==> config.mk <==
export PLATFORM = asap7
export DESIGN_NAME = cpu_mem_responder
export DESIGN_NICKNAME = d
export VERILOG_FILES = /design/src/rtl/rv32i_types.sv /design/src/rtl/cpu_mem_responder.sv
export SDC_FILE = /design/constraint.sdc
export NUM_CORES = 1
export LEC_CHECK = 0
export BUFFER_PORTS_ARGS = -buffer_cell BUFx2_ASAP7_75t_R
export CAP_MARGIN = 20
export CORE_MARGIN = 0.5
export CORE_UTILIZATION = 49
export CORNER = WC
export DETAILED_ROUTE_END_ITERATION = 8
export GPL_TIMING_DRIVEN = 1
export MAX_ROUTING_LAYER = M5
export PLACE_DENSITY = 0.76
export RECOVER_POWER = 25
export SKIP_LAST_GASP = 1
export SYNTH_ARGS = -nofsm -noshare
export SYNTH_HDL_FRONTEND = slang
export SYNTH_SLANG_ARGS = --single-unit
export TNS_END_PERCENT = 1
==> constraint.sdc <==
# times in ps, capacitances in fF
create_clock -name clk -period 710 [get_ports clk]
set_clock_uncertainty 15 [all_clocks]
set_input_delay 71 -clock clk [delete_from_list [all_inputs] [get_ports clk]]
set_output_delay 71 -clock clk [all_outputs]
set_load 5 [all_outputs]
==> src/rtl/rv32i_types.sv <==
// Shared types for the CPU memory responder: widths, FSM states and the arbiter grant.
package rv32i_types;

    localparam int unsigned width       = 32;
    localparam int unsigned fetch_width = 2 * width;
    localparam int unsigned be_width    = width / 8;

    typedef enum logic [2:0] {
        IDLE   = 3'd0,
        I_LO   = 3'd1,
        I_HI   = 3'd2,
        L_RD   = 3'd3,
        L_WR   = 3'd4,
        I_RESP = 3'd5,
        L_RESP = 3'd6
    } resp_state_t;

    typedef enum logic {
        GRANT_I = 1'b0,
        GRANT_L = 1'b1
    } grant_t;

    // Word-align a byte address by clearing the two low bits.
    function automatic logic [width-1:0] align_word(input logic [width-1:0] addr);
        return {addr[width-1:2], 2'b00};
    endfunction

endpackage

==> src/rtl/cpu_mem_responder.sv <==
// Arbitrates the 64-bit fetch port and the 32-bit LSQ port onto one 32-bit memory port.
module cpu_mem_responder
    import rv32i_types::*;
(
    input  logic                   clk,
    input  logic                   rst,

    input  logic                   i_mem_read,
    input  logic                   i_mem_write,
    input  logic [be_width-1:0]    i_mem_byte_enable,
    input  logic [width-1:0]       i_mem_address,
    input  logic [width-1:0]       i_mem_wdata,
    output logic                   i_mem_resp,
    output logic [fetch_width-1:0] i_mem_rdata,

    input  logic                   lsq_mem_read,
    input  logic                   lsq_mem_write,
    input  logic [be_width-1:0]    lsq_mem_byte_enable,
    input  logic [width-1:0]       lsq_mem_address,
    input  logic [width-1:0]       lsq_mem_wdata,
    output logic                   lsq_mem_resp,
    output logic [width-1:0]       lsq_mem_rdata,

    output logic                   mem_read,
    output logic                   mem_write,
    output logic [width-1:0]       mem_address,
    output logic [width-1:0]       mem_wdata,
    output logic [be_width-1:0]    mem_byte_enable,
    input  logic                   mem_resp,
    input  logic [width-1:0]       mem_rdata
);

    resp_state_t            state_q, state_d;
    grant_t                 last_grant_q, last_grant_d;
    logic                   stale_q, stale_d;
    logic [width-1:0]       addr_q, addr_d;
    logic [width-1:0]       wdata_q, wdata_d;
    logic [be_width-1:0]    be_q, be_d;
    logic [fetch_width-1:0] i_rdata_q, i_rdata_d;
    logic [width-1:0]       l_rdata_q, l_rdata_d;

    logic lsq_req;
    logic take_fetch;
    logic fetch_moved;
    logic stale_now;

    // Fetch-port write signals and the low fetch address bits carry no meaning here.
    logic unused_ok;
    assign unused_ok = ^{i_mem_write, i_mem_byte_enable, i_mem_wdata, i_mem_address[1:0]};

    // Request decode and redirect detection shared by the next-state logic.
    always_comb begin
        lsq_req     = lsq_mem_read | lsq_mem_write;
        take_fetch  = i_mem_read & (~lsq_req | (last_grant_q == GRANT_L));
        fetch_moved = ~i_mem_read | (i_mem_address[width-1:2] != addr_q[width-1:2]);
        stale_now   = stale_q | fetch_moved;
    end

    // Next-state, grant and capture logic.
    always_comb begin
        state_d      = state_q;
        last_grant_d = last_grant_q;
        stale_d      = stale_q;
        addr_d       = addr_q;
        wdata_d      = wdata_q;
        be_d         = be_q;
        i_rdata_d    = i_rdata_q;
        l_rdata_d    = l_rdata_q;

        case (state_q)
            IDLE: begin
                stale_d = 1'b0;
                if (take_fetch) begin
                    state_d      = I_LO;
                    last_grant_d = GRANT_I;
                    addr_d       = align_word(i_mem_address);
                    wdata_d      = '0;
                    be_d         = '0;
                end else if (lsq_req) begin
                    // A simultaneous read and write is served as a store.
                    state_d      = lsq_mem_write ? L_WR : L_RD;
                    last_grant_d = GRANT_L;
                    addr_d       = lsq_mem_address;
                    wdata_d      = lsq_mem_wdata;
                    be_d         = lsq_mem_byte_enable;
                end
            end
            I_LO: begin
                stale_d = stale_now;
                if (mem_resp) begin
                    i_rdata_d[width-1:0] = mem_rdata;
                    state_d              = stale_now ? IDLE : I_HI;
                end
            end
            I_HI: begin
                stale_d = stale_now;
                if (mem_resp) begin
                    i_rdata_d[fetch_width-1:width] = mem_rdata;
                    state_d                        = stale_now ? IDLE : I_RESP;
                end
            end
            L_RD: begin
                if (mem_resp) begin
                    l_rdata_d = mem_rdata;
                    state_d   = L_RESP;
                end
            end
            L_WR: begin
                if (mem_resp) begin
                    state_d = L_RESP;
                end
            end
            I_RESP:  state_d = IDLE;
            L_RESP:  state_d = IDLE;
            default: state_d = IDLE;
        endcase
    end

    // State and datapath registers.
    always_ff @(posedge clk or negedge rst) begin
        if (!rst) begin
            state_q      <= IDLE;
            last_grant_q <= GRANT_L;
            stale_q      <= 1'b0;
            addr_q       <= '0;
            wdata_q      <= '0;
            be_q         <= '0;
            i_rdata_q    <= '0;
            l_rdata_q    <= '0;
        end else begin
            state_q      <= state_d;
            last_grant_q <= last_grant_d;
            stale_q      <= stale_d;
            addr_q       <= addr_d;
            wdata_q      <= wdata_d;
            be_q         <= be_d;
            i_rdata_q    <= i_rdata_d;
            l_rdata_q    <= l_rdata_d;
        end
    end

    // Outputs come from registers or state decode only; nothing passes through from the requesters.
    always_comb begin
        mem_read        = (state_q == I_LO) | (state_q == I_HI) | (state_q == L_RD);
        mem_write       = (state_q == L_WR);
        mem_address     = (state_q == I_HI) ? addr_q + width'(4) : addr_q;
        mem_wdata       = wdata_q;
        mem_byte_enable = be_q;
        i_mem_resp      = (state_q == I_RESP);
        i_mem_rdata     = i_rdata_q;
        lsq_mem_resp    = (state_q == L_RESP);
        lsq_mem_rdata   = l_rdata_q;
    end

endmodule

==> asap7_excerpts/config.mk <==
# Excerpt of asap7/config.mk
# The design's config.mk overrides what is set with ?=.
export DONT_USE_CELLS          = *x1p*_ASAP7* *xp*_ASAP7*
export DONT_USE_CELLS          += SDF* ICG*
export MIN_ROUTING_LAYER       ?= M2
export MIN_CLK_ROUTING_LAYER   ?= M4
export MAX_ROUTING_LAYER       ?= M7
==> asap7_excerpts/tech.lef <==
# Excerpt of asap7/lef/asap7_tech_1x_201209.lef
LAYER M2
  TYPE ROUTING ;
  DIRECTION HORIZONTAL ;
  WIDTH 0.018 ;
  PITCH 0.045 0.036 ;
END M2
LAYER M3
  TYPE ROUTING ;
  DIRECTION VERTICAL ;
  PITCH 0.036 ;
  WIDTH 0.018 ;
END M3
LAYER M4
  TYPE ROUTING ;
  DIRECTION HORIZONTAL ;
  PITCH 0.048 ;
  WIDTH 0.024 ;
END M4
LAYER M5
  TYPE ROUTING ;
  DIRECTION VERTICAL ;
  PITCH 0.048 ;
  WIDTH 0.024 ;
END M5
LAYER M6
  TYPE ROUTING ;
  DIRECTION HORIZONTAL ;
  PITCH 0.064 ;
  WIDTH 0.032 ;
END M6
LAYER M7
  TYPE ROUTING ;
  DIRECTION VERTICAL ;
  PITCH 0.064 ;
  WIDTH 0.032 ;
  TYPE ROUTING ;
  DIRECTION VERTICAL ;
END M7
# Excerpt of asap7/lef/asap7sc7p5t_28_R_1x_220121a.lef
SITE asap7sc7p5t
  CLASS CORE ;
  SIZE 0.054 BY 0.270 ;
END asap7sc7p5t
==> asap7_excerpts/setRC.tcl <==
# Excerpt of asap7/setRC.tcl
# kohm/um and fF/um, for estimates until the routed wires are extracted.
set_layer_rc -layer M2 -resistance 4.62311E-02 -capacitance 1.84542E-01
set_layer_rc -layer M3 -resistance 3.63251E-02 -capacitance 1.53955E-01
set_layer_rc -layer M4 -resistance 2.03083E-02 -capacitance 1.89434E-01
set_layer_rc -layer M5 -resistance 1.93005E-02 -capacitance 1.71593E-01
set_layer_rc -layer M6 -resistance 1.18619E-02 -capacitance 1.76146E-01
set_layer_rc -layer M7 -resistance 1.25311E-02 -capacitance 1.47030E-01
set_wire_rc -signal -resistance 3.23151E-02 -capacitance 1.73323E-01
set_wire_rc -clock -resistance 5.13971E-02 -capacitance 1.44549E-01
==> asap7_excerpts/cells.lib <==
/* An excerpt, not the whole library; the values are those that the flow read. It holds, for a
   selection of cell families, the type with the most instances after synthesis of the first run. It
   also covers part of the worst setup path after layout of the first run. Delay tables are given
   for some arcs of that path. Of an arc's conditions, only those that set its delay on the path are
   kept. The other tables are samples, cut to their first index points. All files have the units and
   conditions of the first. Other cells, attributes and tables are omitted. */
/* asap7/lib/NLDM/asap7sc7p5t_AO_RVT_SS_nldm_211120.lib.gz */
library (asap7sc7p5t_AO_RVT_SS_nldm_211120) {
  delay_model : table_lookup;
  capacitive_load_unit (1,ff);
  leakage_power_unit : "1pW";
  time_unit : "1ps";
  voltage_unit : "1V";
  input_threshold_pct_fall : 50;
  input_threshold_pct_rise : 50;
  nom_temperature : 100;
  nom_voltage : 0.63;
  output_threshold_pct_fall : 50;
  output_threshold_pct_rise : 50;
  slew_lower_threshold_pct_fall : 10;
  slew_lower_threshold_pct_rise : 10;
  slew_upper_threshold_pct_fall : 90;
  slew_upper_threshold_pct_rise : 90;
  operating_conditions (PVT_0P63V_100C) {
    process : 1;
    temperature : 100;
    voltage : 0.63;
  }
  cell (AO21x1_ASAP7_75t_R) {
    area : 0.08748;
    leakage_power () {
      value : 1595.57;
    }
    pin (Y) {
      direction : output;
      function : "(A1 * A2) + (B)";
    }
    pin (A1) {
      direction : input;
      capacitance : 0.514506;
      rise_capacitance : 0.514506;
      fall_capacitance : 0.50706;
    }
    pin (A2) {
      direction : input;
      capacitance : 0.528252;
      rise_capacitance : 0.528014;
      fall_capacitance : 0.528252;
    }
    pin (B) {
      direction : input;
      capacitance : 0.529141;
      rise_capacitance : 0.525341;
      fall_capacitance : 0.529141;
    }
  }
}
/* asap7/lib/NLDM/asap7sc7p5t_INVBUF_RVT_SS_nldm_220122.lib.gz */
library (asap7sc7p5t_INVBUF_RVT_SS_nldm_211120) {
  lu_table_template (delay_template_7x7_x1) {
    variable_1 : input_net_transition;
    variable_2 : total_output_net_capacitance;
  }
  cell (BUFx6f_ASAP7_75t_R) {
    area : 0.1458;
    pin (Y) {
      direction : output;
      function : "A";
      timing () {
        related_pin : "A";
        timing_sense : positive_unate;
        timing_type : combinational;
        cell_rise (delay_template_7x7_x1) {
          index_1 ("5, 10, 20, 40, 80, 160, 320");
          index_2 ("2.88, 5.76, 11.52, 23.04, 46.08, 92.16, 184.32");
          values ( \
            "20.5335, 24.3213, 31.0418, 43.7513, 68.6791, 118.332, 217.476", \
            "22.4354, 26.2877, 32.9521, 45.683, 70.6435, 120.283, 219.439", \
            "26.0903, 29.8465, 36.5101, 49.2132, 74.2049, 123.891, 223.056", \
            "32.6793, 36.4116, 43.1712, 55.8653, 80.8319, 130.511, 229.672", \
            "41.9632, 45.89, 52.7456, 65.4894, 90.5078, 140.126, 239.295", \
            "55.0518, 59.2984, 66.3618, 79.146, 104.113, 153.693, 252.871", \
            "72.2747, 77.3622, 84.9622, 97.9026, 122.668, 172.183, 271.924" \
          );
        }
      }
    }
    pin (A) {
      direction : input;
      capacitance : 1.11924;
      rise_capacitance : 1.11924;
      fall_capacitance : 1.11802;
    }
  }
  cell (INVx1_ASAP7_75t_R) {
    area : 0.04374;
    leakage_power () {
      value : 707.158;
    }
    pin (Y) {
      direction : output;
      function : "!A";
    }
    pin (A) {
      direction : input;
      capacitance : 0.578766;
      rise_capacitance : 0.578766;
      fall_capacitance : 0.578112;
    }
  }
}
/* asap7/lib/NLDM/asap7sc7p5t_SEQ_RVT_SS_nldm_220123.lib */
library (asap7sc7p5t_SEQ_RVT_SS_nldm_220123) {
  power_lut_template (passive_power_template_7x1) {
    variable_1 : input_transition_time;
  }
  cell (DFFASRHQNx1_ASAP7_75t_R) {
    area : 0.37908;
    leakage_power () {
      value : 4004.39;
    }
    pin (QN) {
      direction : output;
      function : "IQN";
    }
    pin (CLK) {
      direction : input;
      capacitance : 0.433982;
      rise_capacitance : 0.433982;
      fall_capacitance : 0.433396;
      internal_power () {
        when : "(!D * !RESETN * !SETN * !QN)";
        rise_power (passive_power_template_7x1) {
          index_1 ("5, 10");
          values ( \
            "0.212268, 0.210696" \
          );
        }
      }
    }
    pin (D) {
      direction : input;
      capacitance : 0.527811;
      rise_capacitance : 0.527811;
      fall_capacitance : 0.521693;
    }
    pin (RESETN) {
      direction : input;
      capacitance : 0.704025;
      rise_capacitance : 0.704025;
      fall_capacitance : 0.701066;
    }
    pin (SETN) {
      direction : input;
      capacitance : 1.02641;
      rise_capacitance : 1.02641;
      fall_capacitance : 1.0259;
    }
    ff (IQN,IQNN) {
      clear : "!SETN";
      clocked_on : "CLK";
      next_state : "!D";
      preset : "!RESETN";
    }
  }
}
/* asap7/lib/NLDM/asap7sc7p5t_SIMPLE_RVT_SS_nldm_211120.lib.gz */
library (asap7sc7p5t_SIMPLE_RVT_SS_nldm_211120) {
  lu_table_template (delay_template_7x7_x1) {
    variable_1 : input_net_transition;
    variable_2 : total_output_net_capacitance;
  }
  cell (OR5x1_ASAP7_75t_R) {
    area : 0.11664;
    pin (Y) {
      direction : output;
      function : "(A) + (B) + (C) + (D) + (E)";
      timing () {
        related_pin : "D";
        timing_sense : positive_unate;
        timing_type : combinational;
        cell_fall (delay_template_7x7_x1) {
          index_1 ("5, 10, 20, 40, 80, 160, 320");
          index_2 ("0.72, 1.44, 2.88, 5.76, 11.52, 23.04, 46.08");
          values ( \
            "69.546, 76.6316, 87.8139, 105.88, 136.812, 193.92, 305.612", \
            "70.6704, 77.7571, 88.9359, 107.023, 137.926, 195.044, 306.767", \
            "72.6214, 79.7066, 90.896, 108.955, 139.894, 196.992, 308.696", \
            "75.9131, 82.9926, 94.1743, 112.245, 143.154, 200.287, 311.997", \
            "81.584, 88.6694, 99.8168, 117.873, 148.839, 205.947, 317.661", \
            "89.0666, 96.4455, 108.16, 126.682, 158.154, 215.469, 327.197", \
            "99.0578, 106.962, 119.133, 138.457, 170.528, 228.652, 341.015" \
          );
        }
      }
    }
    pin (A) {
      direction : input;
      capacitance : 0.483058;
      rise_capacitance : 0.483058;
      fall_capacitance : 0.480976;
    }
    pin (B) {
      direction : input;
      capacitance : 0.434739;
      rise_capacitance : 0.428503;
      fall_capacitance : 0.434739;
    }
    pin (C) {
      direction : input;
      capacitance : 0.433194;
      rise_capacitance : 0.425076;
      fall_capacitance : 0.433194;
    }
    pin (D) {
      direction : input;
      capacitance : 0.434474;
      rise_capacitance : 0.424912;
      fall_capacitance : 0.434474;
    }
    pin (E) {
      direction : input;
      capacitance : 0.47167;
      rise_capacitance : 0.461119;
      fall_capacitance : 0.47167;
    }
  }
  cell (XOR2x2_ASAP7_75t_R) {
    area : 0.16038;
    pin (Y) {
      direction : output;
      function : "(A * !B) + (!A * B)";
      timing () {
        related_pin : "A";
        timing_sense : negative_unate;
        timing_type : combinational;
        when : "B";
        cell_rise (delay_template_7x7_x1) {
          index_1 ("5, 10, 20, 40, 80, 160, 320");
          index_2 ("1.44, 2.88, 5.76, 11.52, 23.04, 46.08, 92.16");
          values ( \
            "47.5605, 53.5612, 63.8942, 82.9844, 120.149, 194.052, 341.592", \
            "49.1874, 55.1275, 65.463, 84.6079, 121.832, 195.676, 343.227", \
            "52.5122, 58.5064, 68.843, 87.9281, 125.101, 199.002, 346.553", \
            "58.6494, 64.6361, 74.9699, 94.0631, 131.24, 205.132, 352.692", \
            "67.591, 73.5733, 83.9488, 103.033, 140.192, 214.093, 361.64", \
            "80.065, 86.0556, 96.3892, 115.474, 152.555, 226.491, 374.028", \
            "97.1441, 103.199, 113.57, 132.699, 169.881, 243.663, 391.264" \
          );
        }
      }
    }
    pin (A) {
      direction : input;
      capacitance : 0.847255;
      rise_capacitance : 0.783507;
      fall_capacitance : 0.847255;
    }
    pin (B) {
      direction : input;
      capacitance : 0.901156;
      rise_capacitance : 0.901156;
      fall_capacitance : 0.893152;
    }
  }
}
Cells and area after synthesis of the first run, for the excerpt's cell types
- cells by type (cell type ; count ; area (sq um)):
    INVx1 ; 170 ; 7.436
    DFFASRHQNx1 ; 169 ; 64.065
    AO21x1 ; 105 ; 9.185
    XOR2x2 ; 49 ; 7.859
    OR5x1 ; 7 ; 0.816
    other types (22) ; 371 ; 36.304
    total ; 871 ; 125.665

Worst setup path after layout of the first run, arc by arc
Extracted parasitics: loads include the wires, and delays are computed at the effective capacitance, not at the whole load.
- path kind: reg-to-output
- launch clock arrival: 125.6 ps
- arc by arc (cell type ; pins ; edge in and out ; wire delay to the input (ps) ; input transition (ps) ; output load (fF) ; cell delay (ps)):
    DFFASRHQNx1 ; CLK->QN ; rise->fall ; 0.0 ; 27.2 ; 1.15 ; 93.9
    OR4x1 ; C->Y ; fall->fall ; 0.1 ; 40.3 ; 1.43 ; 68.4
    OR4x1 ; C->Y ; fall->fall ; 0.2 ; 30.0 ; 2.21 ; 71.9
    OR5x1 ; C->Y ; fall->fall ; 0.5 ; 39.9 ; 4.44 ; 101.2
    OR5x1 ; D->Y ; fall->fall ; 0.7 ; 67.5 ; 1.04 ; 82.9
    XOR2x2 ; A->Y ; fall->rise ; 0.1 ; 30.1 ; 1.39 ; 55.4
    BUFx6f ; A->Y ; rise->rise ; 0.1 ; 20.4 ; 5.12 ; 29.0
- data arrival time: 630.3 ps
- data required time: 624.0 ps
- slack: -6.3 ps

==> results of run 1 <==
## layout make-up
| class | instances | area (sq um) | area share |
|---|---|---|---|
| tie | 169 | 7.39 | 0.0415 |
| multi-input combinational | 475 | 50.0 | 0.281 |
| clock inverter | 13 | 2.41 | 0.0135 |
| inverter | 170 | 7.44 | 0.0417 |
| tap | 118 | 3.44 | 0.0193 |
| clock buffer | 18 | 3.54 | 0.0199 |
| timing repair buffer | 540 | 39.9 | 0.224 |
| sequential | 169 | 64.1 | 0.360 |
## report_power, final
part / leakage [nW] / internal (W) / switching (W) / total, W
sequential: 407 / 0.000382 / 0.0000808 / 0.000463
clock: 95.6 / 0.0000909 / 0.0000928 / 0.000184
combinational: 1120 / 0.000340 / 0.000445 / 0.000786
total: 1620 / 0.000812 / 0.000619 / 0.00143
## what timing repair did
item / 4_1_cts / 5_1_grt
endpoints found under the hold margin: 229 / 6
setup endpoints to repair: 12 / 15
gates cloned: 0 / 0
hold buffers: 202 / 1
setup buffers: 7 / 4
pin swaps: 8 / 3
## metal layers
| layer | GRT usage | up-vias |
|---|---|---|
| M4 | 0.0439 | 158 |
| M1 | - | 3956 |
| M7 | - | - |
| M2 | 0.295 | 5525 |
| M6 | - | 0 |
| M5 | 0.0306 | 0 |
| M3 | 0.252 | 847 |
## cells by family after synthesis
group	Yosys count
buffers and inverters	226
AO/OA/AOI/OAI	218
AND/OR/NAND/NOR	203
flip-flops	169
XOR/XNOR	54
other	1
## path summary, 6_finish.rpt
path / endpoint / depth (start not counted) / start / slack [ps]
min: addr_q[7] / 4 / i_mem_address[7] / 5
min reg2reg: stale_q / 1 / stale_q / 70
max in group asynchronous: last_grant_q / 4 / rst / 370
max: mem_address[31] / 6 / addr_q[2] / -6
max reg2reg: mem_byte_enable[2] / 5 / state_q[2] / 169
min in group asynchronous: mem_wdata[30] / 4 / rst / 49
## metrics by stage
stage                     instances  power, W  utilization  setup WS (ps)  hold slack [ps]
final                          1672   0.00143        0.702          -6.27             5.22
after global routing           1672   0.00148        0.702          -20.5             1.44
after CTS                      1667   0.00143        0.701          -9.85            0.900
after detailed placement       1427   0.00121        0.617           90.9             69.1
after global placement         1427   0.00120        0.617           94.3             68.0
after floorplan                1039   0.00103            -           90.1             13.2
## worst reg2reg max path: stages, from the launching register on
cell,delay [ps]
DFFASRHQNx1,93
BUFx2,59
AND3x1,63
AND2x2,96
AND2x2,115
AO22x1,66
## cells in the mapped netlist, types with 7 or more instances
master	number
AND2x2	7
AND4x1	13
AO21x1	105
AO22x1	39
AOI21x1	30
BUFx2	55
DFFASRHQNx1	169
INVx1	170
NAND2x1	35
NOR2x1	103
OA211x2	30
OR3x1	18
OR4x1	10
OR5x1	7
XOR2x2	49
## state kept, by name, summed over array words and instances (netlist names)
register and flops:
stale_q 1, lsq_mem_rdata 32, last_grant_q 1, addr_q 32
mem_byte_enable 4, state_q 3, i_mem_rdata 64, mem_wdata 32
==> impl_table.tex, run 1 <==
\begin{tabular}{lr}
\hline
Metric & Value \\
\hline
\multicolumn{2}{l}{\textbf{Detailed routing}} \\
\quad Detail Route Antenna Nets & 0 \\
\quad Overall via count from detail\_route & 10486 \\
\quad Highest routing layer actually used & M5 \\
\quad Number of DRC violations after detailed-routing iteration 0 & about 200 \\
\quad M3 WL & 1420 microns \\
\quad DR pass1 iterations & 4 \\
\quad Wire length on M4 & 394 microns \\
\quad Total routed wirelength & 2980 microns \\
\quad WL per Instance & approximately 1.8 microns \\
\quad Sum of routed wire segments on M2 & 1050 microns \\
\quad Detailed-route vias per instance & 6.27 \\
\quad Number of remaining DRC errors & 0 \\
\multicolumn{2}{l}{\textbf{Global routing}} \\
\quad Overall fraction of global-route tracks in use & 0.164 \\
\quad Global-route wire length before repair & 4720 microns \\
\quad Via count of the first global-routing pass & 9966 \\
\quad Overflow left after global routing & 0 \\
\quad Largest net degree at the start of global routing & approximately 80 \\
\multicolumn{2}{l}{\textbf{STA}} \\
\quad Relative slew slack & -0.704 \\
\quad Period Utilization, post-route & 1.01 \\
\quad Final critical-path required period & 716 ps \\
\quad Count of final hold-check violations & 0 \\
\quad Setup repair after global routing missed its margin & yes \\
\quad Slew Limit Fails & 144 \\
\quad Final setup slack of the worst path & -6.27 ps \\
\quad Total negative slack for setup checks & -15.6 ps \\
\quad Count of final setup violators & 5 \\
\quad Worst Tran Pin Value & 545 ps \\
\quad Achievable frequency & $\sim$1400 MHz \\
\multicolumn{2}{l}{\textbf{Floorplan}} \\
\quad DIE AREA & 289 sq um \\
\quad DIE HEIGHT & 17.0 microns \\
\quad IO Count & 343 \\
\quad Die X-Extent & roughly 17 microns \\
\quad Floorplan row count & 59 \\
\quad Core footprint & about 250 sq um \\
\quad Initial Util & 0.495 \\
\multicolumn{2}{l}{\textbf{Synth}} \\
\quad Combinational family with the most area after synthesis & compound AO/OA/AOI/OAI gates \\
\quad Mean area per synthesized cell & 0.144 sq um \\
\quad Biggest area contributors in the synthesized netlist & DFFASRHQNx1 51\%, AO21x1 7.3\%, NOR2x1 7.2\% \\
\quad Fraction of the mapped netlist area in adder cells & 0 \\
\quad Post-synth ARST share & 1.00 \\
\quad Fraction of the mapped netlist area in simple logic gates & 0.146 \\
\quad Synth Cell Area & 126 sq um \\
\quad Yosys synthesis warning count & 1 \\
\quad Most area-hungry cell type in the Yosys netlist & DFFASRHQNx1 \\
\quad Top\_reg\_cell synth & DFFASRHQNx1 \\
\quad Share of Yosys cell area claimed by the top area cell type & 0.510 \\
\quad Xor and xnor fraction of the mapped netlist area & 0.0689 \\
\quad Sequential-to-total area share from yosys stat & 0.510 \\
\quad Post-synthesis sequential element count & 169 \\
\quad Share of the synthesized area in compound gates (AO/OA/AOI/OAI) & 0.184 \\
\quad Count of different cell masters after synthesis & 27 \\
\quad Post-synthesis cell count & 871 \\
\multicolumn{2}{l}{\textbf{Placement}} \\
\quad Number of port buffers & 303 \\
\quad Detailed placer's ending HPWL & 1980 microns \\
\quad Dpl cell area & $\sim$160 sq um \\
\quad Placer Congestion & about 0.61 \\
\multicolumn{2}{l}{\textbf{Final layout}} \\
\quad Area Overhead vs Synth & 41.8\% \\
\quad Most common cell after layout, fill and taps aside & BUFx2 \\
\quad Total non-filler cell area in the finished layout & 178 sq um \\
\quad Fin nets & 1717 \\
\quad Total inserted antenna cells & 0 \\
\quad Fraction of final layout cells sized beyond drive strength 1 & 0.434 \\
\quad Filler Cell Count & 1242 \\
\quad Commonest non-fill, non-tap cells in the layout & 527 x BUFx2, 170 x INVx1, 169 x DFFASRHQNx1, 169 x TIEHIx1, 105 x AO21x1 \\
\multicolumn{2}{l}{\textbf{Clock tree}} \\
\quad Source-to-sink clock delay at the later pin of the worst-skew pair & $\sim$130 ps \\
\quad Htree depth & 4 \\
\quad Reg clk slew, reported paths & 27 ps \\
\quad Cell at the root of the clock tree & BUFx4 \\
\quad CTS tree & built \\
\quad Clock net sink count & 169 \\
\quad Longest Clk Path Bufs & 2 \\
\quad Clock buffer count from CTS & 17 \\
\multicolumn{2}{l}{\textbf{Status}} \\
\quad Failing checks & max-slew violations, negative setup slack \\
\quad Result of the run & finished with violations \\
\multicolumn{2}{l}{\textbf{Worst setup path}} \\
\quad Critical path's largest stage delay & 101 ps \\
\quad Category of the critical setup timing path & reg2out \\
\quad Worst Path Required & 624 ps \\
\quad Ordered list of cells on the worst path & OR4x1 > OR4x1 > OR5x1 > OR5x1 > XOR2x2 > BUFx6f \\
\quad Critical path capture point type & output port \\
\quad Crit start category & flop \\
\quad Worst path top cell family by delay & simple AND/OR/NAND/NOR gates \\
\quad Master of the slowest instance on the critical path & OR5x1 \\
\quad CP Buf/Inv Count & 1 \\
\quad Top fanout value on the critical path & 6 \\
\quad Worst endpoint data arrival time & 630 ps \\
\multicolumn{2}{l}{\textbf{Power and ir drop}} \\
\quad VDD IR max & 0.00448 V \\
\quad Ratio of total power to cell area & 8040 mW/mm\^{}2 \\
\quad Static Leakage & 1620 nW \\
\multicolumn{2}{l}{\textbf{Job}} \\
\quad Count of max-cap constraint violations & 0 \\
\multicolumn{2}{l}{\textbf{Worst hold path}} \\
\quad Type of the worst min-delay path & in2reg \\
\hline
\end{tabular}
Note: power is estimated with default switching activity, not from simulation.
==> run 2: changes to the inputs <==
Settings changed: CORE_ASPECT_RATIO from default to 1.75, CORE_UTILIZATION 49 to 52, PLACE_DENSITY 0.76 to 0.8.
==> run 2 against run 1 <==
The run still ends with max-slew violations, negative setup slack unresolved. Register-to-register slack worse by 8 ps. Cell count up 3.1%. Sequential cell count unchanged. Die area down 5.0%. Sequential power about the same. Setup slack worse by 0.41 ps. Critical endpoint is now mem_address[27]. Highest routed layer unchanged.
==> impl_table.tex, run 2 (same netlist as run 1, synthesis figures left out) <==
\begin{tabular}{lr}
\hline
Metric & Value \\
\hline
\multicolumn{2}{l}{\textbf{Worst setup path}} \\
\quad Worst endpoint data arrival time & 631 ps (about the same) \\
\quad Crit start category & flop \\
\quad R2R cell count & 7 (+2) \\
\quad Crit path from & addr\_q[2] \\
\quad Top fanout value on the critical path & 7 (+1) \\
\quad Category of the critical setup timing path & reg2out \\
\quad Worst Path Required & 624 ps (about the same) \\
\quad Critical path capture point type & output port \\
\quad Critical R2R Launch & last\_grant\_q \\
\quad Slack of the worst reg-to-reg path & 161 ps (-8 ps) \\
\multicolumn{2}{l}{\textbf{Floorplan}} \\
\quad IO Count & 343 (unchanged) \\
\quad Core footprint & 239 sq um (-5.7\%) \\
\quad Initial Util & 0.525 (+0.0298) \\
\quad DIE AREA & 275 sq um (-5.0\%) \\
\quad Die X-Extent & 12.8 microns (-25\%) \\
\quad Floorplan row count & 76 (+29\%) \\
\quad DIE HEIGHT & 21.6 microns (+27\%) \\
\multicolumn{2}{l}{\textbf{Detailed routing}} \\
\quad Overall via count from detail\_route & 10525 (+0.37\%) \\
\quad Detailed-route vias per instance & 6.11 (-2.6\%) \\
\quad M3 WL & 1720 microns (+21\%) \\
\quad DR pass1 iterations & 4 (unchanged) \\
\quad Number of remaining DRC errors & 0 (unchanged) \\
\quad Wire length on M4 & 285 microns (-28\%) \\
\quad WL per Instance & 1.82 microns (+2.1\%) \\
\quad Number of DRC violations after detailed-routing iteration 0 & 232 (+15\%) \\
\quad Detail Route Antenna Nets & 0 (unchanged) \\
\quad Sum of routed wire segments on M2 & 938 microns (-11\%) \\
\quad Total routed wirelength & 3130 microns (+5.2\%) \\
\multicolumn{2}{l}{\textbf{Power and ir drop}} \\
\quad VDD IR max & 0.00217 V (-52\%) \\
\quad Ratio of total power to cell area & 8050 mW/mm\^{}2 (+0.18\%) \\
\quad Total design power & 0.00145 W (+0.95\%) \\
\quad Static Leakage & 1640 nW (+1.2\%) \\
\multicolumn{2}{l}{\textbf{Clock tree}} \\
\quad Reg clk slew, reported paths & 25 ps (-2 ps) \\
\quad CTS tree & built \\
\quad Clock buffer count from CTS & 17 (unchanged) \\
\quad Cell at the root of the clock tree & BUFx4 \\
\quad Longest Clk Path Bufs & 2 (unchanged) \\
\quad Source-to-sink clock delay at the later pin of the worst-skew pair & 130 ps (+4 ps) \\
\quad Clock net sink count & 169 (unchanged) \\
\quad Htree depth & 4 (unchanged) \\
\multicolumn{2}{l}{\textbf{Placement}} \\
\quad Placer Congestion & 0.600 (-2.4\%) \\
\quad Detailed placer's ending HPWL & 2070 microns (+4.5\%) \\
\quad Worst setup timing slack at the placement stage & 68.0 ps (-22.9 ps) \\
\quad Number of port buffers & 303 (unchanged) \\
\multicolumn{2}{l}{\textbf{Final layout}} \\
\quad Filler Cell Count & 1109 (-11\%) \\
\quad Fin nets & 1733 (+0.93\%) \\
\quad Commonest non-fill, non-tap cells in the layout & 547 x BUFx2, 170 x INVx1, 169 x DFFASRHQNx1, 169 x TIEHIx1, 105 x AO21x1 \\
\quad Fraction of final layout cells sized beyond drive strength 1 & 0.440 (+0.00676) \\
\quad Most common cell after layout, fill and taps aside & BUFx2 \\
\quad Share of the core filled with cells & 0.750 (+0.0480) \\
\quad Number of flip-flops under the largest register name & 64 (unchanged) \\
\quad Area Overhead vs Synth & 42.9\% \\
\quad Total inserted antenna cells & 0 (unchanged) \\
\multicolumn{2}{l}{\textbf{Status}} \\
\quad Result of the run & finished with violations \\
\quad Failing checks & max-slew violations, negative setup slack \\
\multicolumn{2}{l}{\textbf{Worst hold path}} \\
\quad Hold Path Depth & 4 (unchanged) \\
\quad Source of the worst hold timing path & lsq\_mem\_address[1] \\
\quad Type of the worst min-delay path & in2reg \\
\multicolumn{2}{l}{\textbf{STA}} \\
\quad Final critical-path required period & 717 ps (+0.414 ps) \\
\quad Setup repair after global routing missed its margin & yes \\
\quad Hold\_ws & 7.21 ps (+1.98 ps) \\
\quad Final setup slack of the worst path & -6.68 ps (-0.414 ps) \\
\quad Worst Tran Pin Value & 650 ps (+104 ps) \\
\quad Period Utilization, post-route & 1.01 (about the same) \\
\quad Count of final setup violators & 5 (unchanged) \\
\quad Achievable frequency & 1400 MHz (about the same) \\
\quad Count of final hold-check violations & 0 (unchanged) \\
\quad Slew Limit Fails & 99 (-31\%) \\
\quad Relative slew slack & -1.03 (-0.326) \\
\multicolumn{2}{l}{\textbf{Global routing}} \\
\quad Overall fraction of global-route tracks in use & 0.181 (+0.0167) \\
\quad Largest net degree at the start of global routing & 99 (+25\%) \\
\quad Global-route wire length before repair & 4850 microns (+2.7\%) \\
\quad Overflow left after global routing & 0 (unchanged) \\
\quad Via count of the first global-routing pass & 10110 (+1.4\%) \\
\multicolumn{2}{l}{\textbf{Job}} \\
\quad Count of max-cap constraint violations & 0 (unchanged) \\
\hline
\end{tabular}
-- run 2: cell count changes in the layout (fill, tap and decap cells not counted), sizes merged --
cell     delta
BUF        +22
CKINVDC     -5
-- run 2: critical path, stage by stage (launching register included) --
cell and delay [ps]:
DFFASRHQNx1 92, OR4x1 69, OR4x1 68, OR5x2 107, OR5x1 81, XOR2x2 55, BUFx6f 29
-- run 2: worst paths after layout --
check,endpoint
setup / recovery,mem_address[27]
hold / removal,addr_q[1]
setup reg to reg,addr_q[11]
hold reg to reg,stale_q
max in group asynchronous,addr_q[23]
min in group asynchronous,last_grant_q
-- run 2: through the flow --
stage	setup TNS (ps)	area, sq um	std cells
6_report	-22.0	180	1723
5_1_grt	-235	180	1723
4_1_cts	-54.9	179	1711
3_5_place_dp	0	158	1464
3_3_place_gp	0	158	1464
2_1_floorplan	0	133	1039
-- run 2: what timing repair did --
item	CTS	global route
setup endpoints to repair	12	17
pin swaps	8	6
endpoints found under the hold margin	264	11
setup buffers	9	1
hold buffers	206	11
-- run 2: cell type report --
| cell class | instances | area, sq um | area share |
|---|---|---|---|
| clock inverter | 8 | 0.714 | 0.00398 |
| timing repair buffer | 556 | 40.9 | 0.228 |
| inverter | 170 | 7.44 | 0.0414 |
| multi-input combinational | 475 | 50.0 | 0.279 |
| clock buffer | 24 | 4.52 | 0.0252 |
| tap | 152 | 4.43 | 0.0247 |
| tie | 169 | 7.39 | 0.0412 |
| sequential | 169 | 64.1 | 0.357 |
-- run 2: per-layer routing --
layer | GRT usage | share of wire
M4 | 0.0397 | 0.091
M2 | 0.270 | 0.30
M7 | - | 0
M3 | 0.313 | 0.55
M6 | - | 0
M5 | 0.0540 | 0.059
-- run 2: power breakdown --
| group | internal [W] | switching (W) |
|---|---|---|
| registers | 0.000382 | 0.0000805 |
| logic | 0.000342 | 0.000452 |
| clock network | 0.000106 | 0.0000818 |
